### config.mk
export PLATFORM = ihp-sg13g2
export DESIGN_NAME = lane_fifo_array
export DESIGN_NICKNAME = d
export VERILOG_FILES = /design/src/rtl/lane_fifo_array.sv
export SDC_FILE = /design/constraint.sdc
export NUM_CORES = 1
export LEC_CHECK = 0
export ABC_AREA = 1
export BUFFER_PORTS_ARGS = -buffer_cell sg13g2_buf_2
export CORE_MARGIN = 20
export CORE_UTILIZATION = 55
export CTS_CLUSTER_SIZE = 5
export DETAILED_ROUTE_END_ITERATION = 10
export PLACE_DENSITY = 0.83
export SLEW_MARGIN = 20
export SYNTH_ARGS = -nofsm -noshare
export SYNTH_HDL_FRONTEND = slang
export SYNTH_SLANG_ARGS = --single-unit
### constraint.sdc
create_clock -name clk_i -period 2.39 [get_ports clk_i]
set_input_delay 0.478 -clock clk_i [delete_from_list [all_inputs] [get_ports clk_i]]
set_output_delay 0.478 -clock clk_i [all_outputs]
set_load 0.005 [all_outputs]
### src/rtl/lane_fifo_array.sv
// Array of LANES independent WIDTH-bit valid/ready FIFOs, each DEPTH entries deep.
// Optional per-lane popped-beat counter enabled by defining LANE_FIFO_CNT_EN.
module lane_fifo_array #(
   parameter int LANES = 4,
   parameter int WIDTH = 1,
   parameter int DEPTH = 2,
   parameter int CNT_W = 8
) (
   input  logic                                   clk_i,
   input  logic                                   rst_i,
   input  logic [LANES-1:0]                       lane_en_i,
   input  logic [LANES-1:0]                       valid_i,
   output logic [LANES-1:0]                       ready_o,
   input  logic [LANES*WIDTH-1:0]                 data_i,
   output logic [LANES-1:0]                       valid_o,
   input  logic [LANES-1:0]                       ready_i,
   output logic [LANES*WIDTH-1:0]                 o,
`ifdef LANE_FIFO_CNT_EN
   output logic [LANES*CNT_W-1:0]                 cnt_o,
`endif
   output logic [LANES*($clog2(DEPTH)+1)-1:0]     level_o
);

   localparam int AW = $clog2(DEPTH);
   localparam int LW = AW + 1;

   genvar gi;
   generate
      for (gi = 0; gi < LANES; gi++) begin : g_lane
         logic [LW-1:0]    wr_q, wr_d;
         logic [LW-1:0]    rd_q, rd_d;
         logic [WIDTH-1:0] mem_q [DEPTH];
         logic             full, empty, push, pop;

         // Extra pointer MSB separates a full FIFO from an empty one.
         assign empty = (wr_q == rd_q);
         assign full  = (wr_q[AW-1:0] == rd_q[AW-1:0]) && (wr_q[AW] != rd_q[AW]);

         assign ready_o[gi] = lane_en_i[gi] & ~full;
         assign valid_o[gi] = ~empty;
         assign push        = valid_i[gi] & ready_o[gi];
         assign pop         = valid_o[gi] & ready_i[gi];

         always_comb begin
            wr_d = wr_q + {{AW{1'b0}}, push};
            rd_d = rd_q + {{AW{1'b0}}, pop};
         end

         always_ff @(posedge clk_i) begin
            if (rst_i) begin
               wr_q <= '0;
               rd_q <= '0;
               for (int i = 0; i < DEPTH; i++) begin
                  mem_q[i] <= '0;
               end
            end else begin
               wr_q <= wr_d;
               rd_q <= rd_d;
               if (push) begin
                  mem_q[wr_q[AW-1:0]] <= data_i[gi*WIDTH +: WIDTH];
               end
            end
         end

         assign o[gi*WIDTH +: WIDTH] = mem_q[rd_q[AW-1:0]];
         assign level_o[gi*LW +: LW] = wr_q - rd_q;

`ifdef LANE_FIFO_CNT_EN
         logic [CNT_W-1:0] cnt_q, cnt_d;

         always_comb begin
            cnt_d = cnt_q;
            if (pop && (cnt_q != {CNT_W{1'b1}})) begin
               cnt_d = cnt_q + CNT_W'(1);
            end
         end

         always_ff @(posedge clk_i) begin
            if (rst_i) begin
               cnt_q <= '0;
            end else begin
               cnt_q <= cnt_d;
            end
         end

         assign cnt_o[gi*CNT_W +: CNT_W] = cnt_q;
`endif
      end
   endgenerate

endmodule

==> metrics.txt, run 1 <==
vias per cell=5.29; post-synthesis cell area=0.00253 mm2; most frequent cell after synthesis=nand2_1; largest fanout on the critical path=6; switching pwr=175 uW; CTS tree=built; vias=1281; maximum vdd drop=1.56 mV; final setup fails=0; Worst EP arrival=0.91 ns; vias in the first global route=1285; global-route wire length before repair=7810 um; largest family of logic cells by synthesized area=simple AND/OR/NAND/NOR gates; H-tree levels=2; yosys warns=1; Initial Utilization=58.6%; r2r setup slk=1.39 ns; WL/cell=19.7 um; initial antenna violation count=0; PwrDens=276 mW/mm2; drt pass-1 iters=4; Comb pwr share=16.8%; part of the cycle the worst path needs=58.1%; post-synthesis sequential area ratio=46.5%; final total power=851 uW; share of power burned in registers=68.6%; later-pin clock latency in the skew report=0.19 ns; max-fanout violation count=0; Inserted Diodes=0; Worst Tran Pin Value=0.169 ns; TritonCTS Buffers=5; routed wire length=4780 um; CP max stage delay=0.26 ns; CTS hold repair buffers=0; synthesized flop and latch total=24; routability cong.=0.533; clk sinks=24; max_slew headroom=93.3%; unrepaired setup endpoints after global routing=no; clock network power share=14.5%; MaxCap Viol Count=0; P_leak=0.0920 uW; detailed placement HPWL=4010 um; global route overflow=0; Avg Inst Size Synth=14.4 um2; Synth cell types=18; Cell Rows=17; top-area cell type share of the netlist area=46.5%; number of port buffers=37; reg2reg start=g_lane[3].wr_q[0]; Max Root-Sink Buffers=2; Synth Flop Type=dfrbpq_1; synthesized-area fraction occupied by and/or/nand/nor cells=34.0%; crit path kind=reg2out; DRC=0; io pins=38; R2R Path End=g_lane[3].mem_q[1]; nets=262; Crit path required time=1.91 ns; final critical-path required period=1.39 ns; DIE WIDTH=108 um; final hold slack=0.308 ns; full die area=0.0116 mm2; Worst Reg2Reg Path Length in Cells=6; complex-gate fraction of the synthesized area=3.23%; worst hold path type=reg2reg; post-CTS sizing=0; core area=0.00432 mm2; Max Fclk=720 MHz; post-CTS setup buffers=0; largest net degree at the start of global routing=9; final hold viol count=0; max-slew violations=0; Int Pwr=676 uW; top cells by count, synth=27 x nand2_1, 25 x nand3_1, 24 x dfrbpq_1; top post-synthesis cells by area=dfrbpq_1 46%, nand3_1 9.0%, nand2_1 7.7%; post-synthesis xor/xnor area fraction=9.18%; Syn-to-layout area delta=21.9%; total track usage=6.12%; Die Y-Extent=108 um; total negative setup slack=0 ns; CTS clk-pin slew, worst paths=0.07 ns; Taps Inserted=0; Worst Setup SP=g_lane[0].wr_q[0]; Routed Antenna Nets=0; Synth Instances=176; Sw Ratio=20.5%; crit start category=flip-flop; CTS root buffer=buf_2; initial drt markers=77; proportion of synthesized area in mux cells=2.15%; status=finished, final reports clean; Clock Skews=0.000510 ns; dominant cell type by area after synthesis=dfrbpq_1; share of cells above drive strength 1=18.6%; slowest CP cell=dfrbpq_1; crit-path cells=xnor2_1 -> nand2_2 -> and2_1 -> buf_2; crit path to=ready_o[0]; Setup crit end kind=primary output
-- cell type report --
cell class,count,area [um2]
clock buffers,5,45.4
fillers,203,1230
inverters,18,98.0
multi-input cells,130,1230
flip-flops and latches,24,1180
tie cells,24,174
repair buffers,41,365
-- through the flow --
stage               util, %  cells  instance area (um2)  worst slack (ns)
floorplan                 -    199                 2700              1.36
global placement       70.4    237                 3040              1.18
detailed placement     70.4    237                 3040              1.13
CTS                    71.5    242                 3090              1.00
global route           71.5    242                 3090             0.890
finish                 71.5    242                 3090              1.00
-- kinds of logic (layout without fill, tap and decap cells) --
group | after synthesis | in the layout
AND/OR/NAND/NOR | 102 | 102
AO/OA/AOI/OAI | 9 | 9
multiplexers | 3 | 3
XOR/XNOR | 16 | 16
buffers and inverters | 21 | 64
other | 1 | 24
flip-flops | 24 | 24
-- worst min path at each step --
stage	start	endpoint	cells past startpoint
6_report	g_lane[1].mem_q[0]	g_lane[1].mem_q[0]	2
5_1_grt	g_lane[1].mem_q[0]	g_lane[1].mem_q[0]	2
4_1_cts	g_lane[1].mem_q[0]	g_lane[1].mem_q[0]	2
3_5_place_dp	g_lane[1].mem_q[0]	g_lane[1].mem_q[0]	2
3_3_place_gp	g_lane[1].mem_q[0]	g_lane[1].mem_q[0]	2
2_1_floorplan	g_lane[1].mem_q[0]	g_lane[1].mem_q[0]	2
-- sequential cells by signal, indices dropped and copies added, names as in the netlist --
signal	cells
g_lane.mem_q	8
g_lane.rd_q	8
g_lane.wr_q	8
-- routing by layer --
metal	vias to the layer above	wire [um]	global-route usage, %
Metal4	0	104	0
Metal5	-	0	0
Metal3	22	1850	8.35
Metal2	556	2830	17.3
Metal1	703	-	-
-- critical path: cells and delay by family (launching register included) --
family	cells	cell delay, ns
flops	1	0.26
buf+inv	1	0.07
xor+xnor	1	0.18
simple gates	2	0.21
-- cell usage in the layout (no fill, tap or decap), drive strengths merged, types with 4 or more instances in the layout --
cell    count
and2        8
tiehi      24
nand4       8
nor3        8
a21oi       8
xnor2      12
nand2      30
xor2        4
nand3      25
dfrbpq     24
nor2       20
buf        46
inv        18
-- power by group through the flow --
| stage | Sequential [uW] | Clock [uW] | Combinational [uW] |
|---|---|---|---|
| floorplan | 590 | 0 | 78.0 |
| global placement | 594 | 0 | 136 |
| detailed placement | 595 | 0 | 144 |
| CTS | 583 | 126 | 144 |
| global route | 585 | 139 | 160 |
| finish | 584 | 124 | 143 |
No activity file was read; power rests on OpenSTA's default activity.
==> inputs of run 2 (changes only) <==
Settings changed: CORE_UTILIZATION 55 to 48, PLACE_DENSITY 0.83 to 0.76.
Clock period 2.39 ns to 1.15 ns, I/O delays scaled along.
==> metrics.txt, run 2 (synthesis results as in run 1) <==
routability cong.=0.520 (was 0.533); final critical-path required period=1.09 ns; core area=0.00490 mm2 (was 0.00432 mm2); full die area=0.0127 mm2 (was 0.0116 mm2); H-tree levels=2 (unchanged); P_leak=0.120 uW (was 0.0920 uW); DIE WIDTH=113 um (was 108 um); part of the cycle the worst path needs=94.6%; Inserted Diodes=0 (unchanged); global-route wire length before repair=7470 um (was 7810 um); clk sinks=24 (unchanged); total track usage=5.29% (was 6.12%); final setup fails=0 (unchanged); CP max stage delay=0.25 ns (was 0.26 ns); global route overflow=0 (unchanged); slowest CP cell=dfrbpq_1 (unchanged); nets=265 (was 262); CTS tree=built (unchanged); Area after DPL=0.00305 mm2 (was 0.00304 mm2); Final Worst Setup Slack=0.0615 ns (was 1.00 ns); Layout fillers=281 (was 203); final hold viol count=0 (unchanged); Cell Rows=18 (was 17); CP delay by family, top=flip-flops (unchanged); fin util=64.1% (was 71.5%); initial drt markers=35 (was 77); Worst EP arrival=0.86 ns (was 0.91 ns); CTS hold repair buffers=0 (unchanged); TritonCTS Buffers=5 (unchanged); Initial Utilization=51.7% (was 58.6%); DRC=0 (unchanged); largest net degree at the start of global routing=9 (unchanged); Die Y-Extent=113 um (was 108 um); io pins=38 (unchanged); vias=1209 (was 1281); status=finished, final reports clean (unchanged); detailed placement HPWL=3710 um (was 4010 um); DP Worst Slack=0.197 ns (was 1.13 ns); max-fanout violation count=0 (unchanged); vias per cell=4.93 (was 5.29); routed wire length=4490 um (was 4780 um); vias in the first global route=1298 (was 1285); Buffers & Inverters on Critical Path=1 (unchanged); maximum vdd drop=3.70 mV (was 1.56 mV); CTS root buffer=buf_4 (was buf_2); Crit path required time=0.92 ns (was 1.91 ns); crit path kind=reg2out (unchanged); Routed Antenna Nets=0 (unchanged); Clock Skews=0.00155 ns (was 0.000510 ns); initial antenna violation count=0 (unchanged); final hold slack=0.208 ns (was 0.308 ns); Max Root-Sink Buffers=2 (unchanged); crit start category=flip-flop (unchanged); max_slew headroom=92.7% (was 93.3%); post-route cell area=0.00314 mm2 (was 0.00309 mm2); WL/cell=18.3 um (was 19.7 um); share of cells above drive strength 1=20.0% (was 18.6%); CTS clk-pin slew, worst paths=0.04 ns (was 0.07 ns); largest fanout on the critical path=6 (unchanged); worst hold path type=in2reg (was reg2reg); Setup crit end kind=primary output (unchanged); PwrDens=590 mW/mm2 (was 276 mW/mm2); Worst Tran Pin Value=0.183 ns (was 0.169 ns); Taps Inserted=0 (unchanged); most common cell after layout, fill and taps aside=buf_2 (unchanged); Syn-to-layout area delta=24.2% (was 21.9%); number of port buffers=37 (unchanged); biggest regs=g_lane.mem_q: 8 flops, g_lane.rd_q: 8 flops, g_lane.wr_q: 8 flops (unchanged); max-slew violations=0 (unchanged); commonest cells after routing, fill and taps aside=37 x buf_2, 27 x nand2_1, 25 x nand3_1 (was 42 x buf_2, 27 x nand2_1, 25 x nand3_1); later-pin clock latency in the skew report=0.19 ns (about the same); crit-path cells=xnor2_1 -> nand2_2 -> and2_1 -> buf_2 (unchanged); drt pass-1 iters=4 (unchanged); Max Fclk=919 MHz; MaxCap Viol Count=0 (unchanged)
[run 2: area by class of cell]
type                    instances  area (um2)  area share (%)
clock buffers                   5        72.6            2.31
tie cells                      24         174            5.54
flip-flops and latches         24        1180            37.6
inverters                      18        98.0            3.12
repair buffers                 44         386            12.3
multi-input cells             130        1230            39.1
[run 2: worst reg2reg max path: stages (launching register included)]
cell and delay, ns:
dfrbpq_1 0.23, xnor2_1 0.15, nand2_2 0.07, nand3_1 0.12, nor2_1 0.12, nand3_1 0.09
nand2_1 0.05
[run 2: per-stage QoR]
step           TNS (ns)  cells  total power [uW]
4_1_cts               0    243              1860
2_1_floorplan         0    199              1390
3_5_place_dp          0    238              1530
6_report              0    245              1850
3_3_place_gp          0    238              1520
5_1_grt        -0.00518    245              1940
[run 2: final timing paths]
path                            from                  to  slack, ns  depth (start not counted)
setup reg to reg   g_lane[3].wr_q[0]  g_lane[3].mem_q[1]       0.19                          6
hold / removal             data_i[3]  g_lane[3].mem_q[0]       0.21                          3
setup / recovery   g_lane[3].wr_q[0]          ready_o[3]       0.06                          4
hold reg to reg   g_lane[1].mem_q[0]  g_lane[1].mem_q[0]       0.30                          2
[run 2: timing repair]
item | in CTS | in global routing
setup endpoints to repair | 0 | 3
setup buffers | 0 | 2
resized for setup | 0 | 4
[run 2: per-layer routing]
metal / part of all wire [%] / up-vias / global-route usage (%) / routed length (um)
Metal1: - / 710 / - / -
Metal2: 59 / 495 / 13.7 / 2650
Metal3: 41 / 4 / 8.14 / 1840
Metal4: 0.20 / 0 / 0 / 9
Metal5: 0 / - / 0 / 0
[run 2: report_power, final]
part | switching [uW] | internal (uW)
sequential | 34.1 | 1190
combinational | 153 | 142
clock | 172 | 160
==> inputs of run 3 (changes only) <==
Settings changed: CORE_UTILIZATION 48 to 50, CTS_BUF_LIST set to sg13g2_buf_2, PLACE_DENSITY 0.76 to 0.79.
==> metrics.txt, run 3 (synthesis results as in run 1) <==
Buffers & Inverters on Critical Path=1 (unchanged); CTS clk-pin slew, worst paths=0.07 ns (was 0.04 ns); crit-path cells=xnor2_1 -> nand2_2 -> and2_1 -> buf_2 (unchanged); post-route cell area=0.00311 mm2 (was 0.00314 mm2); final hold viol count=0 (unchanged); Syn-to-layout area delta=22.9% (was 24.2%); final critical-path required period=1.08 ns (was 1.09 ns); Routed Metal4 length=33 um (was 9 um); R2R Path End=g_lane[0].wr_q[1] (was g_lane[3].mem_q[1]); vias in the first global route=1302 (was 1298); Max Fclk=924 MHz (was 919 MHz); CTS tree=built (unchanged); Routed Antenna Nets=0 (unchanged); part of the cycle the worst path needs=94.1% (was 94.6%); Crit. path cell count=4 (unchanged); P_leak=0.115 uW (was 0.120 uW); largest net degree at the start of global routing=9 (unchanged); Setup crit end kind=primary output (unchanged); maximum vdd drop=5.11 mV (was 3.70 mV); Worst Tran Pin Value=0.164 ns (was 0.183 ns); CP delay by family, top=flip-flops (unchanged); Crit path required time=0.92 ns (about the same); DRC=0 (unchanged); wl on Metal2=2390 um (was 2650 um); status=finished, final reports clean (unchanged); most common cell after layout, fill and taps aside=buf_2 (unchanged); WL/cell=17.8 um (was 18.3 um); final setup fails=0 (unchanged); global route overflow=0 (unchanged); Area after DPL=0.00304 mm2 (was 0.00305 mm2); initial drt markers=38 (was 35); vias=1204 (was 1209); later-pin clock latency in the skew report=0.19 ns (about the same); Die Y-Extent=111 um (was 113 um); clk sinks=24 (unchanged); H-tree levels=2 (unchanged); Clock Skews=0.000298 ns (was 0.00155 ns); slowest CP cell=dfrbpq_2 (was dfrbpq_1); max-slew violations=0 (unchanged); commonest cells after routing, fill and taps aside=42 x buf_2, 26 x nand2_1, 25 x nand3_1 (was 37 x buf_2, 27 x nand2_1, 25 x nand3_1); final total power=1770 uW (was 1850 uW); global-route wire length before repair=7240 um (was 7470 um); crit path to=ready_o[2] (was ready_o[3]); reg2reg start=g_lane[0].wr_q[0] (was g_lane[3].wr_q[0]); DP Worst Slack=0.200 ns (was 0.197 ns); max-fanout violation count=0 (unchanged); biggest regs=g_lane.mem_q: 8 flops, g_lane.rd_q: 8 flops, g_lane.wr_q: 8 flops (unchanged); max_slew headroom=93.5% (was 92.7%); Worst Setup SP=g_lane[2].rd_q[0] (was g_lane[3].wr_q[0]); unrepaired setup endpoints after global routing=yes; r2r setup slk=0.21 ns (was 0.19 ns); Taps Inserted=0 (unchanged); PwrDens=568 mW/mm2 (was 590 mW/mm2); Initial Utilization=52.7% (was 51.7%); crit start category=flip-flop (unchanged); io pins=38 (unchanged); number of port buffers=37 (unchanged); Final Worst Setup Slack=0.0681 ns (was 0.0615 ns); total negative setup slack=0 ns (unchanged); largest fanout on the critical path=5 (was 6); initial antenna violation count=0 (unchanged); detailed placement HPWL=3660 um (was 3710 um); DR WL Metal3=1890 um (was 1840 um); full die area=0.0124 mm2 (was 0.0127 mm2); Max Root-Sink Buffers=2 (unchanged); crit path kind=reg2out (unchanged); nets=263 (was 265); worst hold path type=in2reg (unchanged); DIE WIDTH=111 um (was 113 um); Worst EP arrival=0.85 ns (was 0.86 ns); MaxCap Viol Count=0 (unchanged); Inserted Diodes=0 (unchanged); Worst Reg2Reg Path Length in Cells=6 (unchanged); CTS root buffer=buf_2 (was buf_4); TritonCTS Buffers=5 (unchanged); vias per cell=4.95 (was 4.93); routability cong.=0.542 (was 0.520); total track usage=5.21% (was 5.29%); Cell Rows=18 (unchanged); core area=0.00480 mm2 (was 0.00490 mm2); routed wire length=4320 um (was 4490 um); drt pass-1 iters=4 (unchanged); share of cells above drive strength 1=22.2% (was 20.0%); CP max stage delay=0.23 ns (was 0.25 ns)
-- run 3: cell count changes in the layout (fill, tap and decap cells not counted), sizes merged --
cell  change
buf       -2
-- run 3: where the power goes --
group	internal [uW]	switching [uW]
clock network	87.4	170
registers	1190	32.5
logic	140	150
-- run 3: what timing repair did --
item,CTS,global route
endpoints found under the setup margin,0,6
setup buffers,0,1
gates resized for setup,0,9
hold buffers,0,0
-- run 3: layer usage --
metal,vias up,global-route usage (%),share of wire (%)
Metal1,704,-,-
Metal2,492,13.3,55
Metal3,8,8.21,44
Metal4,0,0,0.76
Metal5,-,0,0
-- run 3: worst min path at each step --
stage                             startpoint                  to  slack [ns]  cells after the start
final                              data_i[0]  g_lane[0].mem_q[1]        0.20                      3
after global routing               data_i[0]  g_lane[0].mem_q[1]        0.18                      3
after CTS                          data_i[0]  g_lane[0].mem_q[1]        0.19                      3
after detailed placement  g_lane[3].mem_q[0]  g_lane[3].mem_q[0]        0.30                      2
after global placement    g_lane[1].mem_q[0]  g_lane[1].mem_q[0]        0.29                      2
after floorplan           g_lane[1].mem_q[0]  g_lane[1].mem_q[0]        0.27                      2
-- run 3: worst register-to-register path: stages (launching register included) --
cell	delay [ns]
dfrbpq_2	0.22
xnor2_1	0.14
nand2_2	0.07
nand3_1	0.12
nor2_1	0.11
nand3_1	0.11
nand2_1	0.05
-- run 3: cell type report --
class / count / area, um2
clock buffer: 5 / 45.4
fill: 269 / 1690
inverter: 18 / 98.0
multi-input combinational: 130 / 1230
sequential: 24 / 1190
tie: 24 / 174
timing repair buffer: 42 / 372
-- run 3: per-stage QoR --
step,hold WS [ns],utilization [%],std cells
global route,0.175,64.8,243
finish,0.201,64.8,243
global placement,0.294,63.3,237
detailed placement,0.296,63.3,237
CTS,0.194,64.3,242
floorplan,0.272,-,199
